[src/rtl/rd_port_arbiter.sv]
// Round-robin arbiter sharing one AXI-style read port between the IFM and WGT fetchers.
// Optional beat-count protocol checker is built when RD_ARB_BEAT_CHECK_EN is defined.
module rd_port_arbiter #(
   parameter int AW    = 32,
   parameter int DW    = 64,
   parameter int BURST = 16
) (
   input  logic          clk,
   input  logic          rst,
   input  logic          ifm_arvalid,
   input  logic [AW-1:0] ifm_araddr,
   output logic          ifm_arready,
   output logic          ifm_rvalid,
   output logic          ifm_rlast,
   input  logic          wgt_arvalid,
   input  logic [AW-1:0] wgt_araddr,
   output logic          wgt_arready,
   output logic          wgt_rvalid,
   output logic          wgt_rlast,
   output logic [DW-1:0] rdata,
   output logic          m_arvalid,
   output logic [AW-1:0] m_araddr,
   output logic [7:0]    m_arlen,
   input  logic          m_arready,
   input  logic          m_rvalid,
   input  logic          m_rlast,
   input  logic [DW-1:0] m_rdata,
   output logic          m_rready,
   output logic          grant_id,
   output logic          busy,
   output logic          beat_err,
   output logic [1:0]    fsm_state
);

   // Handshakes: a request transfers when *_arvalid & *_arready (IDLE only);
   // the address transfers on m_arvalid & m_arready; a beat transfers on m_rvalid & m_rready.
   typedef enum logic [1:0] {IDLE = 2'd0, ADDR = 2'd1, DATA = 2'd2} state_t;

   state_t state;
   logic   last_gnt;
   logic   pick_wgt;
   logic   req_any;
   logic   in_idle;
   logic   in_data;

   always_comb begin
      req_any  = ifm_arvalid | wgt_arvalid;
      // WGT wins when alone, or on a tie when IFM was granted last.
      pick_wgt = wgt_arvalid & (~ifm_arvalid | ~last_gnt);
      in_idle  = (state == IDLE);
      in_data  = (state == DATA);
   end

   assign ifm_arready = in_idle & ~rst & ifm_arvalid & ~pick_wgt;
   assign wgt_arready = in_idle & ~rst & pick_wgt;

   assign ifm_rvalid = in_data & ~grant_id & m_rvalid;
   assign wgt_rvalid = in_data &  grant_id & m_rvalid;
   assign ifm_rlast  = ifm_rvalid & m_rlast;
   assign wgt_rlast  = wgt_rvalid & m_rlast;
   assign rdata      = m_rdata;

   assign m_arvalid = (state == ADDR);
   assign m_rready  = in_data;
   assign m_arlen   = 8'(BURST - 1);
   assign busy      = ~in_idle;
   assign fsm_state = state;

   always_ff @(posedge clk) begin
      if (rst) begin
         state    <= IDLE;
         last_gnt <= 1'b1;
         grant_id <= 1'b0;
         m_araddr <= '0;
      end else begin
         case (state)
            IDLE: begin
               if (req_any) begin
                  m_araddr <= pick_wgt ? wgt_araddr : ifm_araddr;
                  grant_id <= pick_wgt;
                  state    <= ADDR;
               end
            end
            ADDR: begin
               if (m_arready) state <= DATA;
            end
            DATA: begin
               if (m_rvalid && m_rlast) begin
                  last_gnt <= grant_id;
                  state    <= IDLE;
               end
            end
            default: state <= IDLE;
         endcase
      end
   end

`ifdef RD_ARB_BEAT_CHECK_EN
   localparam int CW = (BURST > 1) ? $clog2(BURST) : 1;
   localparam logic [CW-1:0] LAST_BEAT = CW'(BURST - 1);

   logic [CW-1:0] beat_cnt;
   logic          err_q;

   // Flags an early rlast or a missing rlast on the final beat; routing is unaffected.
   always_ff @(posedge clk) begin
      if (rst) begin
         beat_cnt <= '0;
         err_q    <= 1'b0;
      end else if (state == ADDR && m_arready) begin
         beat_cnt <= '0;
      end else if (in_data && m_rvalid) begin
         beat_cnt <= beat_cnt + 1'b1;
         if ((m_rlast && beat_cnt != LAST_BEAT) || (!m_rlast && beat_cnt == LAST_BEAT))
            err_q <= 1'b1;
      end
   end

   assign beat_err = err_q;
`else
   assign beat_err = 1'b0;
`endif

endmodule

[config.mk]
export PLATFORM = asap7
export DESIGN_NAME = rd_port_arbiter
export DESIGN_NICKNAME = d
export VERILOG_FILES = /design/src/rtl/rd_port_arbiter.sv
export SDC_FILE = /design/constraint.sdc
export NUM_CORES = 1
export LEC_CHECK = 0
export BUFFER_PORTS_ARGS = -buffer_cell BUFx2_ASAP7_75t_R
export CORE_ASPECT_RATIO = 1.1
export CORE_MARGIN = 1.5
export CORE_UTILIZATION = 35
export CORNER = BC
export DETAILED_ROUTE_END_ITERATION = 6
export PLACE_DENSITY = 0.77
export RECOVER_POWER = 25
export REMOVE_ABC_BUFFERS = 1
export SYNTH_ARGS = -nofsm -noshare
export SYNTH_HDL_FRONTEND = slang
export SYNTH_SLANG_ARGS = --single-unit
[constraint.sdc]
# times in ps, capacitances in fF
create_clock -name clk -period 150 [get_ports clk]
set_input_delay 7.5 -clock clk [delete_from_list [all_inputs] [get_ports clk]]
set_output_delay 7.5 -clock clk [all_outputs]
set_load 10 [all_outputs]
# Word level (Yosys, flattened, before mapping)
# Cells that the tools add are included.
# word_totals
reg_bits,36
latchBits,0
ramBits,0
mem_bits_ro,0
in_bits,135
out_inout_bits,117
word_cells,38
n_memories,0
# classes
add_sub_neg,0
multipliers,0
n_div,0
magnitude_cmp,0
n_eq_ne,5
shift,0
n_mux,5
bitwise_logic,19
reduce_logical,5
# op_table
operator,n
$mux W32,1
$and A1 B1 Y1,11
$mux W2,3
$not A1 Y1,6
$pmux W2 S3,1
$ne A2 B1 Y1 const B,2
$reduce_and A2 Y1,2
$reduce_and A3 Y1,1
$eq A2 B1 Y1 const B,1
$eq A2 B2 Y1 const B,1
$logic_not A2 Y1,1
$ne A2 B2 Y1 const B,1
$or A1 B1 Y1,2
$logic_and A1 B1 Y1,1

# Logic depth before layout (Yosys ltp)
# Gate-level depths: netlist (run 1).
# logic_depth
depth_word,5
ltp_mapped,7
mapped_depth_nobuf,4

# Worst setup path after synthesis (run 1)
# No wires, ideal clock.
# synth_path
path_type,reg-to-output
startpoint,"register state[1], in the netlist fsm_state[1]"
endpoint,output port ifm_rvalid
t_arrival_ps,181.1
required_time_ps,142.5
setup_slack_ps,-38.6
path_stages_with_launch,4
path_buffers,0
path_cell_list,DFFHQNx1 -> INVx1 -> AND2x2 -> AND3x1
# synth_via
elab_chain_cells,3
# synth_rtl
element,line,text
start: declaration,39,state_t state;
start signal: assignment,71,state <= IDLE;
start signal: assignment,81,state <= ADDR;
start signal: assignment,85,if (m_arready) state <= DATA;
$eq A2 B2 Y1,51,in_data = (state == DATA);
via m_rready,28,"output logic m_rready,"
$and A1 B1 Y1 (2 in a row),57,assign ifm_rvalid = in_data & ~grant_id & m_rvalid;
end: declaration,13,"output logic ifm_rvalid,"
# The timed path passes the listed nets, and every way through them passes these cells.

# Final worst setup path (run 1)
# layout_path
startpoint,"register state[0], in the netlist fsm_state[0]"
endpoint,output port ifm_rlast
# layout_via
elab_chain_cells,4
# layout_rtl
element,line,text
$eq A2 B2 Y1,51,
$and A1 B1 Y1 (2 in a row),57,
$and A1 B1 Y1,59,assign ifm_rlast = ifm_rvalid & m_rlast;
end: declaration,14,"output logic ifm_rlast,"
# Every way passes these cells.

==> run_results.csv, run 1 <==
group,metric,value,unit
cells_and_area,fillCellCount,487,
grt,grt_overflow,0,
timing,finalCriticalPeriod,177,ps
synthesis,ys_ff_latch,36,
clock_network,cts_tree,"built",
timing,layout_setup_ws,-26.8,ps
placed_design,gp_congestion,0.559,
die,core_area,92.8,sq um
placed_design,dpl.cell_count,436,
routing,viasPerCell,6.01,
setup_path,crit_type,"reg -> out",
routing,drtIter0Drc,73,
pwr,p_leak,31.2,nW
grt,grt_pass1_vias,3063,
timing,slew_viol_final,0,
cells_and_area,fin_util,0.522,
synthesis,synthSimpleGateAreaFrac,0.209,
cells_and_area,layout.nets,593,
setup_path,start_kind,"flop",
setup_path,end_kind,"output port",
synthesis,synth_top_area_frac,0.313,
setup_path,worstPathMaxFanout,6,
timing,hold_viol_final,0,
clock_network,clock_path_buffers,2,
clock_network,clock_latency,39,ps
cells_and_area,seq_area,10.5,sq um
timing,rsz0062_at_grt,"yes",
grt,grtUsageTotal,0.0987,
setup_path,cp.arrival,169,ps
timing,fin_crit_sh,1.18,
synthesis,synth_comb_area_leader,"buffers and inverters",
die,die_area,163,sq um
placed_design,pre_cts_ws,-5.03,ps
synthesis,avgSynthCellArea,0.106,sq um
clock_network,clk_pin_slew,25,ps
routing,first_pass_iters,4,
timing,maxSlewHeadroom,0.859,
setup_path,worst_ep_required_time,143,ps
synthesis,synth_area,33.5,sq um
min_path,hold_class,"in -> reg",
placed_design,dpl.hpwl,1120,um
placed_design,port_buffers,114,
grt,grt_max_degree,24,
synthesis,synthTopCellsByArea,"DFFHQNx1 (31%), BUFx2 (18%), OA211x2 (11%), AND2x2 (9.7%), NAND2x1 (8.6%)",
synthesis,synth.distinct_cells,23,
die,top_level_ports,252,
clock_network,cts-root-buf,"BUFx2",
synthesis,syn_inst,316,
status,status,"finished, violations left",
grt,grt_pass1_wl,1920,um
die,rows,37,
timing,finalSetupViolCount,35,
synthesis,ys_seq_area_frac,0.313,
synthesis,synthAdderAreaFrac,0,
timing,fmax,5660,MHz
cells_and_area,syn2layout_area_growth,44.5,%
job,max_cap_violations,0,
routing,m2Wirelength,413,um
setup_path,cp_slowest_stage_delay,43,ps
clock_network,h-tree-depth,2,
setup_path,path_cells,"BUFx3, INVx2, OR3x1, NOR2x1, BUFx6f",
die,die_h,13.3,um
pwr,power_density,28500,nW/um^2
routing,wl,1490,um
routing,wl_m3,439,um
clock_network,cts_buffers,5,
setup_path,crit_buf_inv,3,
timing,hold_ws,1.80,ps
status,violations,"negative setup slack",
pwr,power,1.38,mW
cells_and_area,final_cells,533,
cells_and_area,multi_input_area,14.7,sq um
pwr,switching_share,0.372,
routing,routedWlPerCell,2.79,um
pwr,switchingPower,0.514,mW
setup_path,slowest_stage,"DFFHQNx1",
routing,drc,0,
clock_network,cts_sinks,36,
pwr,p_clk_frac,0.200,
synthesis,synth-compound-area-share,0.219,
routing,dr_wl_m4,393,um
synthesis,synth_xor_area_frac,0,
routing,vias,3202,
pwr,p_comb_frac,0.472,
die,start_util,0.361,
timing,max_slew.worst_pin.slew,45.3,ps
routing,route.antenna.remaining_nets,0,
pwr,intPower,0.867,mW
pwr,vdd_drop_max,7650,uV
die,fp.dieW,12.3,um
synthesis,ys_warn_count,1,
cells_and_area,antenna_cells,0,
cells_and_area,drive_above_1_share,0.658,
setup_path,crit_family,"buffers and inverters",
pwr,p_seq_frac,0.329,
timing,fin_skew,3.52,ps
synthesis,synth_largest_area_cell,"DFFHQNx1",
[cells in the mapped netlist]
| cell | n |
|---|---|
| BUFx2 | 84 |
| BUFx4f | 3 |
| AND3x1 | 2 |
| NAND2x1 | 33 |
| DFFHQNx1 | 36 |
| NAND2x2 | 1 |
| AOI21x1 | 1 |
| AO21x2 | 1 |
| NOR2x1 | 2 |
| OAI21x1 | 2 |
| AO22x1 | 1 |
| OA211x2 | 32 |
| TIELOx1 | 1 |
| AO21x1 | 32 |
| INVx1 | 38 |
| AO32x1 | 1 |
| TIEHIx1 | 1 |
| AND2x2 | 37 |
| OA21x2 | 1 |
| AND4x1 | 1 |
| AND5x1 | 1 |
| OR3x1 | 2 |
| BUFx6f | 3 |
[worst reg2reg max path: stages, from the launching register on]
cell and delay (ps):
DFFHQNx1 42, BUFx3 17, NAND2x2 11, AO21x2 24, BUFx6f 20, AO32x1 19
AND2x2 15
[state kept, by name, indices dropped and copies added (netlist names)]
register and count:
last_gnt 1, fsm_state 2, grant_id 1, m_araddr 32
[area by class of cell]
type                       count  share of cell area
clock buffer                   8              0.0196
inverter                      38              0.0349
multi-input combinational    152               0.303
sequential                    36               0.217
tap                           74              0.0446
tie                            9             0.00813
timing repair buffer         216               0.373
[layout by cell type, fill, tap and decap left out, types with 2 or more instances in the layout]
| master | instances |
|---|---|
| TIELOx1 | 5 |
| BUFx4f | 4 |
| OAI21x1 | 2 |
| OR3x1 | 2 |
| BUFx12 | 2 |
| BUFx6f | 24 |
| BUFx2 | 176 |
| NAND2x2 | 3 |
| AO21x2 | 3 |
| INVx1 | 36 |
| BUFx3 | 17 |
| AO21x1 | 32 |
| AND2x2 | 37 |
| TIEHIx1 | 4 |
| INVx2 | 2 |
| DFFHQNx1 | 36 |
| OA211x2 | 32 |
| NAND2x1 | 31 |
| AND3x1 | 2 |
| NOR2x1 | 2 |
[through the flow]
stage / instance area (sq um) / setup TNS, ps
2_1_floorplan: 26.9 / -2958
3_3_place_gp: 38.9 / -25.0
3_5_place_dp: 38.9 / -59.3
4_1_cts: 45.5 / -516
5_1_grt: 48.4 / -429
6_report: 48.4 / -215
[logic make-up after synthesis]
group / after synthesis
AO/OA/AOI/OAI: 71
buffers and inverters: 128
flip-flops: 36
other: 2
AND/OR/NAND/NOR: 79
[routing by layer]
layer / vias up / GRT usage / share of wire
M1: 1211 / - / -
M2: 1514 / 0.146 / 0.28
M3: 270 / 0.123 / 0.30
M4: 151 / 0.153 / 0.26
M5: 54 / 0.0586 / 0.11
M6: 2 / 0.0514 / 0.055
M7: - / 0 / 0
[what timing repair did]
action,CTS,global route
cloned,3,8
hold buffers,53,14
setup buffers,8,6
resized for setup,35,36
endpoints found under the setup margin,12,45
endpoints found under the hold margin,29,9
pin swaps,27,6
[power by group through the flow]
stage / clock network [mW] / registers [mW] / logic, mW
2_1_floorplan: 0 / 0.466 / 0.412
3_3_place_gp: 0 / 0.468 / 0.531
3_5_place_dp: 0 / 0.468 / 0.534
4_1_cts: 0.281 / 0.453 / 0.598
5_1_grt: 0.291 / 0.457 / 0.673
6_report: 0.276 / 0.454 / 0.651
[path summary, 6_finish.rpt]
check                      start            to  slack [ps]  cells after the start
setup / recovery    fsm_state[0]     ifm_rlast         -27                      5
hold / removal    wgt_araddr[13]  m_araddr[13]           2                      3
setup reg to reg    fsm_state[0]      grant_id          -6                      6
hold reg to reg      m_araddr[5]   m_araddr[5]          57                      2
No activity file was read; power rests on OpenSTA's default activity.
==> run 2, diff against run 1 <==
--- a/config.mk
+++ b/config.mk
@@ -6,13 +6,15 @@
 export NUM_CORES = 1
 export LEC_CHECK = 0
 export BUFFER_PORTS_ARGS = -buffer_cell BUFx2_ASAP7_75t_R
+export CELL_PAD_IN_SITES_DETAIL_PLACEMENT = 1
+export CELL_PAD_IN_SITES_GLOBAL_PLACEMENT = 1
 export CORE_ASPECT_RATIO = 1.1
 export CORE_MARGIN = 1.5
-export CORE_UTILIZATION = 35
+export CORE_UTILIZATION = 23
 export CORNER = BC
 export DETAILED_ROUTE_END_ITERATION = 6
 export PLACE_DENSITY = 0.77
-export RECOVER_POWER = 25
+export RECOVER_POWER = 100
 export REMOVE_ABC_BUFFERS = 1
 export SYNTH_ARGS = -nofsm -noshare
 export SYNTH_HDL_FRONTEND = slang
==> run_results.csv, run 2 (synthesis results as in run 1) <==
group,metric,value,unit
pwr,p_clk_frac,0.171,
routing,drtIter0Drc,85,
setup_path,critPathLaunch,"fsm_state[0]",
cells_and_area,layout_commonest_cell,"BUFx2",
timing,tns,-703,ps
clock_network,clock_path_buffers,2,
min_path,hold_class,"in -> reg",
timing,layout_setup_ws,-28.2,ps
clock_network,cts_tree,"built",
die,fp.dieW,14.5,um
die,die_h,15.7,um
clock_network,clock_latency,41,ps
die,start_util,0.236,
pwr,vdd_drop_max,4490,uV
routing,routedWlPerCell,2.93,um
die,die_area,227,sq um
grt,grt_pass1_wl,2160,um
die,top_level_ports,252,
cells_and_area,final_cell_mix,"BUFx2 (174), INVx1 (36), AND2x2 (36), DFFHQNx1 (36), NAND2x1 (33)",
routing,first_pass_iters,5,
setup_path,crit_type,"reg -> out",
setup_path,worst_ep_required_time,143,ps
placed_design,port_buffers,114,
grt,grt_overflow,0,
routing,m2Wirelength,504,um
min_path,hp-start,"m_arready",
setup_path,start_kind,"flop",
grt,grt_max_degree,27,
placed_design,dpl.hpwl,1160,um
placed_design,gp_congestion,0.548,
pwr,p_leak,32.1,nW
pwr,switchingPower,0.523,mW
routing,route.antenna.remaining_nets,0,
status,status,"finished, violations left",
timing,fin_crit_sh,1.19,
timing,maxSlewHeadroom,0.876,
clock_network,h-tree-depth,2,
die,rows,46,
timing,rsz0062_at_grt,"yes",
pwr,power_density,27700,nW/um^2
setup_path,cp.arrival,171,ps
cells_and_area,top_register,"m_araddr",
timing,slew_viol_final,0,
die,core_area,142,sq um
setup_path,r2r-start,"fsm_state[0]",
setup_path,end_kind,"output port",
placed_design,dpl.cell_count,451,
routing,vias,3363,
cells_and_area,layout.nets,595,
status,violations,"negative setup slack",
routing,viasPerCell,6.09,
cells_and_area,largest_reg_flops,32,
timing,fmax,5610,MHz
routing,dr_wl_m4,310,um
pwr,p_seq_frac,0.330,
pwr,power,1.38,mW
cells_and_area,syn2layout_area_growth,48.5,%
pwr,switching_share,0.379,
cells_and_area,drive_above_1_share,0.657,
job,max_cap_violations,0,
clock_network,cts_buffers,5,
clock_network,clk_pin_slew,16,ps
grt,grt_pass1_vias,3300,
timing,hold_viol_final,0,
routing,drc,0,
grt,grtUsageTotal,0.0804,
clock_network,cts_sinks,36,
pwr,intPower,0.857,mW
clock_network,cts-root-buf,"BUFx4",
timing,finalCriticalPeriod,178,ps
routing,wl,1620,um
timing,finalSetupViolCount,42,
cells_and_area,final_cells,552,
setup_path,worstPathMaxFanout,4,
cells_and_area,antenna_cells,0,
cells_and_area,fin_util,0.350,
timing,fin_skew,2.11,ps
routing,wl_m3,517,um
pwr,p_comb_frac,0.499,
timing,max_slew.worst_pin.slew,39.7,ps
placed_design,pre_cts_ws,-3.43,ps
## run 2: final timing paths
| path | slack (ps) | depth (start not counted) | to |
|---|---|---|---|
| setup / recovery | -28 | 5 | wgt_rvalid |
| hold reg to reg | 53 | 2 | last_gnt |
| setup reg to reg | -17 | 7 | m_araddr[12] |
| hold / removal | 5 | 4 | fsm_state[1] |
## run 2: final cells by class
type	count	area (sq um)
repair buffers	220	19.2
well taps	92	2.68
fillers	897	92.4
clock buffers	7	0.744
multi-input cells	150	14.6
inverters	38	1.69
flip-flops and latches	36	10.5
tie cells	9	0.394
## run 2: per-stage QoR
stage	cell area [sq um]	hold slack, ps
finish	49.7	4.52
global route	49.7	4.49
CTS	46.8	2.88
detailed placement	39.2	15.2
global placement	39.2	15.2
floorplan	26.9	2.23
## run 2: metal layers
metal / GRT usage / vias to the layer above / share of wire
M3: 0.112 / 266 / 0.32
M6: 0.0748 / 10 / 0.088
M2: 0.131 / 1633 / 0.31
M1: - / 1210 / -
M5: 0.0337 / 84 / 0.089
M4: 0.0864 / 160 / 0.19
M7: 0 / - / 0
## run 2: power groups by stage
stage / clock network, mW / logic [mW] / registers [mW]
5_1_grt: 0.250 / 0.713 / 0.458
2_1_floorplan: 0 / 0.412 / 0.466
3_5_place_dp: 0 / 0.541 / 0.468
6_report: 0.236 / 0.689 / 0.455
3_3_place_gp: 0 / 0.535 / 0.468
4_1_cts: 0.241 / 0.606 / 0.455
## run 2: timing repair
action,in CTS,in global routing
resized for setup,33,33
setup buffers,7,8
pin swaps,14,13
endpoints found under the hold margin,34,0
gates cloned,0,9
hold buffers,70,0
setup endpoints to repair,10,44
## run 2: critical path: stages, from the launching register on
cell and delay (ps):
DFFHQNx1 41, BUFx3 17, BUFx6f 14, AND2x4 15, AND3x1 22, BUFx6f 18
